$ cat src/rtl/fpgav2_prog_pkg.sv
`default_nettype none
// ============================================================================
//  Module      : fpgav2_prog_pkg
//  Description : Shared constants, state encoding and CRC-16 step function
//                for the fpgav2 configuration chain loader.
//  Revision    : 1.0 - initial release
// ============================================================================
package fpgav2_prog_pkg;

    localparam int          NUM_BITS_DEFAULT = 1480;
    localparam logic [15:0] CRC_POLY         = 16'h1021;
    localparam logic [15:0] CRC_INIT         = 16'hFFFF;

    typedef enum logic [2:0] {
        ST_IDLE   = 3'd0,
        ST_FETCH  = 3'd1,
        ST_SETUP  = 3'd2,
        ST_HIGH   = 3'd3,
        ST_LOW    = 3'd4,
        ST_FINISH = 3'd5
    } state_t;

    // One bit-serial CRC-16 step, MSB-first feedback
    function automatic logic [15:0] crc16_step(input logic [15:0] crc, input logic din);
        logic fb;
        fb = din ^ crc[15];
        return {crc[14:0], 1'b0} ^ (fb ? CRC_POLY : 16'h0000);
    endfunction

endpackage
`default_nettype wire

$ cat src/rtl/fpgav2_prog_ctrl_if.sv
`default_nettype none
// ============================================================================
//  Module      : fpgav2_prog_ctrl_if
//  Description : Byte stream handshake plus fpgav2 programming chain pins.
//                master = loader side, slave = byte source / fabric side.
//  Revision    : 1.0 - initial release
// ============================================================================
interface fpgav2_prog_ctrl_if;
    logic [7:0] cfg_data;
    logic       cfg_valid;
    logic       cfg_ready;
    logic       prog_in;
    logic       prog_clk;
    logic       prog_en;
    logic       prog_out;

    modport master (
        input  cfg_data, cfg_valid, prog_out,
        output cfg_ready, prog_in, prog_clk, prog_en
    );

    modport slave (
        output cfg_data, cfg_valid, prog_out,
        input  cfg_ready, prog_in, prog_clk, prog_en
    );
endinterface
`default_nettype wire

$ cat src/rtl/fpgav2_crc16.sv
`default_nettype none
// ============================================================================
//  Module      : fpgav2_crc16
//  Description : Bit-serial CRC-16 accumulator (poly/init from package).
//  Revision    : 1.0 - initial release
// ============================================================================
module fpgav2_crc16
    import fpgav2_prog_pkg::*;
(
    input  logic        clk,
    input  logic        rst,
    input  logic        clear,
    input  logic        en,
    input  logic        din,
    output logic [15:0] crc
);

    // Accumulate one bit per enabled cycle; clear restarts from the seed
    always_ff @(posedge clk) begin
        if (rst) begin
            crc <= CRC_INIT;
        end else if (clear) begin
            crc <= CRC_INIT;
        end else if (en) begin
            crc <= crc16_step(crc, din);
        end
    end

endmodule
`default_nettype wire

$ cat src/rtl/fpgav2_prog_ctrl.sv
`default_nettype none
// ============================================================================
//  Module      : fpgav2_prog_ctrl
//  Description : Streams NUM_BITS configuration bits into the fpgav2 chain
//                (bit 0 first) with a 3-phase prog_clk, CRCs the shifted
//                data and the readback, and reports whether the readback
//                matches the previous load.
//  Revision    : 1.0 - initial release
// ============================================================================
module fpgav2_prog_ctrl
    import fpgav2_prog_pkg::*;
#(
    parameter int NUM_BITS = NUM_BITS_DEFAULT,
    parameter int DIV      = 1
) (
    input  logic               clk,
    input  logic               rst,
    fpgav2_prog_ctrl_if.master pif,
    input  logic               start,
    output logic               busy,
    output logic               done,
    output logic               verify_valid,
    output logic               verify_ok
);

    localparam int               BIT_W      = (NUM_BITS > 1) ? $clog2(NUM_BITS) : 1;
    localparam int               DIV_W      = (DIV > 1) ? $clog2(DIV) : 1;
    localparam logic [BIT_W-1:0] LAST_BIT   = BIT_W'(NUM_BITS - 1);
    localparam logic [DIV_W-1:0] LAST_PHASE = DIV_W'(DIV - 1);

    state_t           r_state;
    logic [7:0]       r_byte;
    logic [BIT_W-1:0] r_bit_idx;
    logic [2:0]       r_bit_in_byte;
    logic [DIV_W-1:0] r_phase;
    logic             r_have_ref;
    logic [15:0]      r_ref_crc;

    logic             w_accept;
    logic             w_sample;
    logic             w_bit_val;
    logic             w_phase_last;
    logic [15:0]      w_shift_crc;
    logic [15:0]      w_rdbk_crc;

    assign w_accept     = (r_state == ST_IDLE) && start && !busy;
    // First SETUP cycle of a bit: prog_out still shows the old chain bit
    assign w_sample     = (r_state == ST_SETUP) && (r_phase == '0);
    assign w_bit_val    = r_byte[r_bit_in_byte];
    assign w_phase_last = (r_phase == LAST_PHASE);

    fpgav2_crc16 u_crc_shift (
        .clk   (clk),
        .rst   (rst),
        .clear (w_accept),
        .en    (w_sample),
        .din   (w_bit_val),
        .crc   (w_shift_crc)
    );

    fpgav2_crc16 u_crc_rdbk (
        .clk   (clk),
        .rst   (rst),
        .clear (w_accept),
        .en    (w_sample),
        .din   (pif.prog_out),
        .crc   (w_rdbk_crc)
    );

    // Load sequencer: byte fetch, per-bit SETUP/HIGH/LOW phases, finish
    always_ff @(posedge clk) begin
        if (rst) begin
            r_state       <= ST_IDLE;
            r_byte        <= '0;
            r_bit_idx     <= '0;
            r_bit_in_byte <= '0;
            r_phase       <= '0;
            r_have_ref    <= 1'b0;
            r_ref_crc     <= CRC_INIT;
            pif.prog_en   <= 1'b0;
            pif.prog_clk  <= 1'b0;
            pif.prog_in   <= 1'b0;
            pif.cfg_ready <= 1'b0;
            busy          <= 1'b0;
            done          <= 1'b0;
            verify_valid  <= 1'b0;
            verify_ok     <= 1'b0;
        end else begin
            done <= 1'b0;
            case (r_state)
                ST_IDLE: begin
                    if (w_accept) begin
                        r_state       <= ST_FETCH;
                        r_bit_idx     <= '0;
                        r_bit_in_byte <= '0;
                        r_phase       <= '0;
                        pif.prog_en   <= 1'b1;
                        pif.cfg_ready <= 1'b1;
                        busy          <= 1'b1;
                        verify_valid  <= 1'b0;
                        verify_ok     <= 1'b0;
                    end
                end
                ST_FETCH: begin
                    // prog_clk stays low and prog_in holds while stalled
                    if (pif.cfg_valid && pif.cfg_ready) begin
                        r_byte        <= pif.cfg_data;
                        r_state       <= ST_SETUP;
                        r_phase       <= '0;
                        pif.cfg_ready <= 1'b0;
                    end
                end
                ST_SETUP: begin
                    if (r_phase == '0) begin
                        pif.prog_in <= w_bit_val;
                    end
                    if (w_phase_last) begin
                        r_phase      <= '0;
                        r_state      <= ST_HIGH;
                        pif.prog_clk <= 1'b1;
                    end else begin
                        r_phase <= r_phase + DIV_W'(1);
                    end
                end
                ST_HIGH: begin
                    if (w_phase_last) begin
                        r_phase      <= '0;
                        r_state      <= ST_LOW;
                        pif.prog_clk <= 1'b0;
                    end else begin
                        r_phase <= r_phase + DIV_W'(1);
                    end
                end
                ST_LOW: begin
                    if (!w_phase_last) begin
                        r_phase <= r_phase + DIV_W'(1);
                    end else begin
                        r_phase <= '0;
                        if (r_bit_idx == LAST_BIT) begin
                            // Both CRCs are complete here; compare against the
                            // previous reference before replacing it
                            r_state      <= ST_FINISH;
                            pif.prog_en  <= 1'b0;
                            done         <= 1'b1;
                            r_ref_crc    <= w_shift_crc;
                            r_have_ref   <= 1'b1;
                            verify_valid <= r_have_ref;
                            verify_ok    <= (w_rdbk_crc == r_ref_crc);
                        end else begin
                            r_bit_idx     <= r_bit_idx + BIT_W'(1);
                            r_bit_in_byte <= r_bit_in_byte + 3'd1;
                            if (r_bit_in_byte == 3'd7) begin
                                r_state       <= ST_FETCH;
                                pif.cfg_ready <= 1'b1;
                            end else begin
                                r_state <= ST_SETUP;
                            end
                        end
                    end
                end
                ST_FINISH: begin
                    r_state <= ST_IDLE;
                    busy    <= 1'b0;
                end
                default: begin
                    r_state <= ST_IDLE;
                end
            endcase
        end
    end

endmodule
`default_nettype wire

$ cat src/flat_wrapper.sv
// flat-port wrapper written by rule: the top's interface ports become plain ports
module fpgav2_prog_ctrl_flat import fpgav2_prog_pkg::*;
#(
    parameter int NUM_BITS = NUM_BITS_DEFAULT,
    parameter int DIV      = 1
)
  (clk, rst, start, busy, done, verify_valid, verify_ok, pif_cfg_data, pif_cfg_valid, pif_prog_out, pif_cfg_ready, pif_prog_in, pif_prog_clk, pif_prog_en);
  fpgav2_prog_ctrl_if pif_i ();
  input  logic clk;
  input  logic rst;
  input  logic start;
  output logic busy;
  output logic done;
  output logic verify_valid;
  output logic verify_ok;
  input wire logic [$bits(pif_i.cfg_data)-1:0] pif_cfg_data;
  input wire logic [$bits(pif_i.cfg_valid)-1:0] pif_cfg_valid;
  input wire logic [$bits(pif_i.prog_out)-1:0] pif_prog_out;
  output wire logic [$bits(pif_i.cfg_ready)-1:0] pif_cfg_ready;
  output wire logic [$bits(pif_i.prog_in)-1:0] pif_prog_in;
  output wire logic [$bits(pif_i.prog_clk)-1:0] pif_prog_clk;
  output wire logic [$bits(pif_i.prog_en)-1:0] pif_prog_en;
  assign pif_i.cfg_data = pif_cfg_data;
  assign pif_i.cfg_valid = pif_cfg_valid;
  assign pif_i.prog_out = pif_prog_out;
  assign pif_cfg_ready = pif_i.cfg_ready;
  assign pif_prog_in = pif_i.prog_in;
  assign pif_prog_clk = pif_i.prog_clk;
  assign pif_prog_en = pif_i.prog_en;
  fpgav2_prog_ctrl #(.NUM_BITS(NUM_BITS), .DIV(DIV)) u_core (.clk(clk), .rst(rst), .pif(pif_i), .start(start), .busy(busy), .done(done), .verify_valid(verify_valid), .verify_ok(verify_ok));
endmodule
$ cat config.mk
export PLATFORM = asap7
export DESIGN_NAME = fpgav2_prog_ctrl_flat
export DESIGN_NICKNAME = d
export VERILOG_FILES = /design/src/rtl/fpgav2_prog_pkg.sv /design/src/rtl/fpgav2_prog_ctrl_if.sv /design/src/rtl/fpgav2_crc16.sv /design/src/rtl/fpgav2_prog_ctrl.sv /design/src/flat_wrapper.sv
export SDC_FILE = /design/constraint.sdc
export NUM_CORES = 1
export LEC_CHECK = 0
export BUFFER_PORTS_ARGS = -buffer_cell BUFx2_ASAP7_75t_R
export CAP_MARGIN = 0
export CORE_UTILIZATION = 42
export CORNER = TC
export CTS_BUF_LIST = BUFx4_ASAP7_75t_R
export DETAILED_ROUTE_END_ITERATION = 16
export MAX_ROUTING_LAYER = M5
export SYNTH_ARGS = -nofsm -noshare
export SYNTH_HDL_FRONTEND = slang
export SYNTH_SLANG_ARGS = --single-unit
$ cat constraint.sdc
# times in ps, capacitances in fF
create_clock -name clk -period 510 [get_ports clk]
set_clock_uncertainty 5 [all_clocks]
set_input_delay 0 -clock clk [delete_from_list [all_inputs] [get_ports clk]]
set_output_delay 0 -clock clk [all_outputs]
set_load 0.5 [all_outputs]
==> results.json, run 1 <==
{
  "drc": 0,
  "synth_top_area_share_pct": 40.5,
  "htreeDepth": 3,
  "wl_m2_um": 488,
  "clock_sinks": 82,
  "worstPathRequired_ps": 559,
  "ys_seq_area_share_pct": 40.5,
  "cts-resized-gates": 0,
  "fill_cells": 690,
  "first_pass_iters": 2,
  "pwr-share-comb_pct": 35.3,
  "final_nets": 507,
  "drive_gt1_share_pct": 30.9,
  "ios": 21,
  "ir_drop_mv": 2.64,
  "clk_latency_ps": 65,
  "critPathMaxFanout": 17,
  "clock_power_share_pct": 19.0,
  "seq_power_share_pct": 45.7,
  "final_max_slew_viol_count": 0,
  "sw_frac_of_total_pct": 35.8,
  "drt_iter0_drc": 118,
  "ctsHoldBuffers": 30,
  "cap_violations": 0,
  "worst_setup_hold_path_clk_slew_ps": 26,
  "initial_core_util_pct": 43.2,
  "fmax_mhz": 2750,
  "path_cells": "INVx1 -> AOI211x1 -> AO21x1 -> OR3x1 -> NAND2x1 -> OA211x2 -> BUFx2",
  "viasPerCell": 6.52,
  "gr-total-overflow": 0,
  "grt_pass1_vias": 3594,
  "endpoint_kind": "flop",
  "synth_area_um2": 59.0,
  "slowest_delay_ps": 84,
  "tns_ps": 0,
  "yosysTopAreaCell": "DFFHQNx1",
  "status": "finished, final reports clean",
  "gp_congestion": 0.558,
  "dieArea_um2": 192,
  "fin_util_pct": 47.1,
  "synth.distinct_cells": 33,
  "syn_nets": 473,
  "cts_setup_buffers": 0,
  "start_kind": "flop",
  "crit_type": "flop to flop",
  "grt_max_degree": 33,
  "track_usage_pct": 8.84,
  "cts_tree": "done",
  "rows": 43,
  "relSlewSlack_pct": 28.5,
  "period_share_pct": 71.2,
  "slowest_stage": "DFFHQNx1",
  "p_sw_uw": 197,
  "finalHoldViolCount": 0,
  "p_int_uw": 353,
  "ys_ff_latch": 82,
  "fp.dieW_um": 13.8,
  "finalSetupViolations": 0,
  "m3WireLength_um": 450,
  "worst_pin_slew_ps": 229,
  "netlist_top_cells_area": "DFFHQNx1 (41%), NAND2x1 (12%), AO21x1 (8.8%), AND2x2 (4.6%), OA211x2 (3.8%)",
  "power-per-cell-area_mw_per_mm2": 8560,
  "cp.arrival_ps": 413,
  "port_buffers": 20,
  "finalInstanceArea_um2": 64.4,
  "postSynthCellCount": 460,
  "multi_input_area_um2": 30.8,
  "diodes": 0,
  "place_area_um2": 60.8,
  "ctsRootBufferMaster": "BUFx4",
  "core_area_um2": 137,
  "hold_path_class": "input port to flop",
  "wl_mm": 1.00,
  "ant_nets": 0,
  "ys.warnings.count": 1,
  "grt_pass1_wl_mm": 1.68,
  "die_y_um": 13.8,
  "m4_length_um": 39,
  "avgSynthCellArea_um2": 0.128,
  "leakagePower_uw": 0.0591,
  "crit_family": "simple AND/OR/NAND/NOR gates",
  "setup_slack_ps": 147,
  "vias": 3813,
  "hpwl_um": 678,
  "fin_crit_ps": 363,
  "wl_per_cell_um": 1.71,
  "seq_area_um2": 23.9,
  "place_worst_setup_slack_ps": 163,
  "numCtsBuffers": 9,
  "rsz0062_at_grt": "no",
  "path_buf_inv": 2,
  "areaGrowthSynthToFinish_pct": 9.15,
  "cts_buffer_depth": 2
}
worst paths after layout:
check	startpoint	endpoint	slack (ps)	cells past startpoint
max reg2reg	u_core.r_state[2]	u_core.r_byte[7]	147	7
min reg2reg	u_core.r_have_ref	u_core.r_have_ref	49	1
max	u_core.r_state[2]	u_core.r_byte[7]	147	7
min	pif_cfg_valid	u_core.r_state[2]	3	6
per-stage QoR:
step / cells / power (uW) / hold WS, ps
after floorplan: 460 / 430 / 14.4
after global placement: 539 / 442 / 30.7
after detailed placement: 539 / 443 / 30.8
after CTS: 585 / 553 / 0.449
after global routing: 585 / 571 / 1.82
final: 585 / 551 / 3.42
placed cells by master (no fill, tap or decap), types with 8 or more instances in the layout:
master	Yosys	layout
OAI21x1	10	10
BUFx4	0	9
AO21x1	59	59
XOR2x2	12	12
NAND2x1	81	81
OR4x1	13	13
AND4x1	9	9
AOI21x1	10	10
DFFHQNx1	82	82
OA21x2	10	10
INVx1	39	39
AND2x2	31	31
OR3x1	15	15
BUFx2	22	50
OA211x2	19	19
AND3x1	8	8
metal layers:
layer	vias to the layer above	share of wire, %	GRT usage, %
M7	-	0	-
M6	0	0	-
M5	0	2.5	2.72
M4	22	3.9	1.44
M3	102	45	12.2
M2	2080	49	17.1
M1	1609	-	-
cell usage after synthesis:
cell type	number
AOI221x1	1
AOI21x1	10
NAND2x1	81
AO222x2	1
BUFx6f	2
BUFx2	22
OA33x2	1
XNOR2x2	5
OAI21x1	10
AOI211x1	2
INVx1	39
NOR3x1	2
BUFx3	8
AND2x4	1
AO32x1	2
NAND2x2	1
OR3x1	15
OR5x1	1
AND4x1	9
OR2x2	2
NOR2x1	6
OR4x1	13
XNOR2x1	1
DFFHQNx1	82
OA21x2	10
AO221x1	1
AND3x1	8
OA211x2	19
AND2x2	31
AND5x1	2
AO21x1	59
XOR2x2	12
NAND3x1	1
power groups by stage:
stage | registers (uW) | logic, uW | clock network (uW)
floorplan | 249 | 181 | 0
global placement | 260 | 182 | 0
detailed placement | 260 | 183 | 0
CTS | 251 | 195 | 107
global route | 253 | 206 | 112
finish | 252 | 195 | 105
logic make-up after synthesis:
group                  Yosys count  share of synthesized area (%)
AND/OR/NAND/NOR                173                           26.9
XOR/XNOR                        18                           4.92
buffers and inverters           71                           7.29
flip-flops                      82                           40.5
AO/OA/AOI/OAI                  116                           20.3
worst reg2reg max path, stage delays in order, from the launching register on:
cell      delay (ps)
DFFHQNx1          84
INVx1             37
AOI211x1          30
AO21x1            38
OR3x1             78
NAND2x1           31
OA211x2           31
BUFx2             20
layout make-up:
cell class              instances  area share [%]
clock buffers                   9            1.43
well taps                      86            3.90
flip-flops and latches         82            37.1
clock inverters                 7           0.747
inverters                      39            2.65
multi-input cells             307            47.8
repair buffers                 55            6.34
registers in the layout, summed over array words and instances (netlist names), 3 cells and up:
signal	flops
u_core.r_bit_in_byte	3
u_core.r_ref_crc	16
u_core.r_byte	8
u_core.r_bit_idx	11
u_core.u_crc_rdbk.crc	16
u_core.u_crc_shift.crc	16
u_core.r_state	3
No activity file was read; power rests on OpenSTA's default activity.
==> run 2, diff against run 1 <==
==> constraint.sdc (replaced) <==
# times in ps, capacitances in fF
create_clock -name clk -period 310 [get_ports clk]
set_clock_uncertainty 5 [all_clocks]
set_input_delay 0 -clock clk [delete_from_list [all_inputs] [get_ports clk]]
set_output_delay 0 -clock clk [all_outputs]
set_load 0.5 [all_outputs]
==> run 2 against run 1 <==
Compared with the run above: via count up 1.3%; count of clock-buffer cells in the layout unchanged; first-iteration DRC count down 22%; largest power group unchanged; fmax up 20%; core utilization up 1.6 points; clock power up 70%; register-to-register slack worse by 140 ps; combinational power up 83%.
==> results.json, run 2 (same netlist as run 1, synthesis figures left out) <==
{
  "crit_type": "flop to flop",
  "wl_mm": 1.01,
  "worst_pin_slew_ps": 106,
  "worstPathRequired_ps": 368,
  "grt_max_degree": 42,
  "place_area_um2": 62.6,
  "reg_top3": "u_core.r_ref_crc: 16 flops, u_core.u_crc_rdbk.crc: 16 flops, u_core.u_crc_shift.crc: 16 flops",
  "clock_power_share_pct": 18.9,
  "fmax_mhz": 3310,
  "use_m2_pct": 17.4,
  "worst_setup_hold_path_clk_slew_ps": 26,
  "drc": 0,
  "drt_iter0_drc": 92,
  "dieArea_um2": 192,
  "core_area_um2": 137,
  "place_inst": 556,
  "htreeDepth": 3,
  "initial_core_util_pct": 43.2,
  "ir_drop_mv": 4.03,
  "finalSetupViolations": 0,
  "multi_input_area_um2": 30.8,
  "cap_violations": 0,
  "start_kind": "flop",
  "rows": 43,
  "leakagePower_uw": 0.0633,
  "areaGrowthSynthToFinish_pct": 12.8,
  "grt_pass1_vias": 3700,
  "cp.arrival_ps": 360,
  "sw_frac_of_total_pct": 35.6,
  "fp.dieW_um": 13.8,
  "final_nets": 528,
  "final_max_slew_viol_count": 0,
  "grt_pass1_wl_mm": 1.70,
  "clk_latency_ps": 66,
  "layout_common_cells": "NAND2x1 (81), DFFHQNx1 (81), AO21x1 (59)",
  "m4_length_um": 52,
  "p_sw_uw": 336,
  "port_buffers": 20,
  "status": "finished, final reports clean",
  "setup_slack_ps": 7.94,
  "critPathMaxFanout": 17,
  "diodes": 0,
  "m3WireLength_um": 450,
  "vias": 3864,
  "clock_sinks": 82,
  "p_int_uw": 606,
  "use_m4_pct": 1.58,
  "viasPerCell": 6.38,
  "hold_path_class": "input port to flop",
  "relSlewSlack_pct": 66.8,
  "seq_area_um2": 23.9,
  "hpwl_um": 700,
  "numCtsBuffers": 9,
  "cts_buffer_depth": 2,
  "first_pass_iters": 3,
  "track_usage_pct": 8.89,
  "pwr-share-comb_pct": 37.8,
  "finalInstanceArea_um2": 66.5,
  "fin_hold_ws_ps": 8.95,
  "endpoint_kind": "flop",
  "gr-total-overflow": 0,
  "period_share_pct": 97.4,
  "gp_congestion": 0.542,
  "finalHoldViolCount": 0,
  "ctsRootBufferMaster": "BUFx4",
  "fin_crit_ps": 302,
  "drive_gt1_share_pct": 33.8,
  "fin_util_pct": 48.7,
  "wl_m2_um": 483,
  "ios": 21,
  "m3_usage_pct": 12.0,
  "die_y_um": 13.8,
  "ant_nets": 0,
  "wl_per_cell_um": 1.67,
  "cts_tree": "done",
  "fin_cells": 606,
  "fill_cells": 702,
  "power-per-cell-area_mw_per_mm2": 14200,
  "seq_power_share_pct": 43.3,
  "grt.busiest_layer": "M2",
  "place_worst_setup_slack_ps": 22.8
}
==> run 2: changes by cell type in the layout (fill, tap and decap cells not counted), moves of 2 or more <==
cell and delta:
BUFx2 +3, BUFx3 +13, INVx2 -2, INVx4 +4
BUFx6f +5
==> run 2: power by group through the flow <==
stage	Sequential, uW	Clock (uW)	Combinational [uW]
after CTS	407	181	354
after detailed placement	421	0	335
after global routing	410	191	374
final	407	178	356
after floorplan	409	0	298
after global placement	421	0	333
==> run 2: timing repair <==
action                                  CTS  global route
setup buffers                             0             1
gates resized for setup                   0             1
endpoints found under the setup margin    0             2
endpoints found under the hold margin    22             0
hold buffers                             33             0
==> run 2: stage by stage <==
step                total power, uW  TNS [ps]
finish                          942         0
global route                    975     -2.07
CTS                             942         0
detailed placement              756         0
global placement                753         0
floorplan                       707         0
==> run 2: final cells by class <==
cell class,count,area share (%)
multi-input combinational,307,46.2
sequential,82,36.0
tap,86,3.77
timing repair buffer,76,9.27
clock buffer,9,1.38
clock inverter,7,0.811
inverter,39,2.56
==> run 2: path summary, 6_finish.rpt <==
kind	start	end	slack, ps	cells past startpoint
hold / removal	start	u_core.busy	9	5
hold reg to reg	u_core.r_have_ref	u_core.r_have_ref	48	1
setup / recovery	u_core.r_state[2]	u_core.r_byte[1]	8	8
setup reg to reg	u_core.r_state[2]	u_core.r_byte[1]	8	8
==> run 2: critical path, cell delays in order (launching register included) <==
cell	delay (ps)
DFFHQNx1	73
BUFx3	34
NOR2x1	27
AND4x1	43
OR3x1	21
BUFx6f	25
NAND2x1	11
OA211x2	36
BUFx2	19
==> run 2: per-layer routing <==
| metal | part of all wire [%] | vias to the layer above |
|---|---|---|
| M7 | 0 | - |
| M6 | 0 | 0 |
| M2 | 48 | 2074 |
| M5 | 2.4 | 0 |
| M3 | 45 | 118 |
| M4 | 5.1 | 21 |
| M1 | - | 1651 |
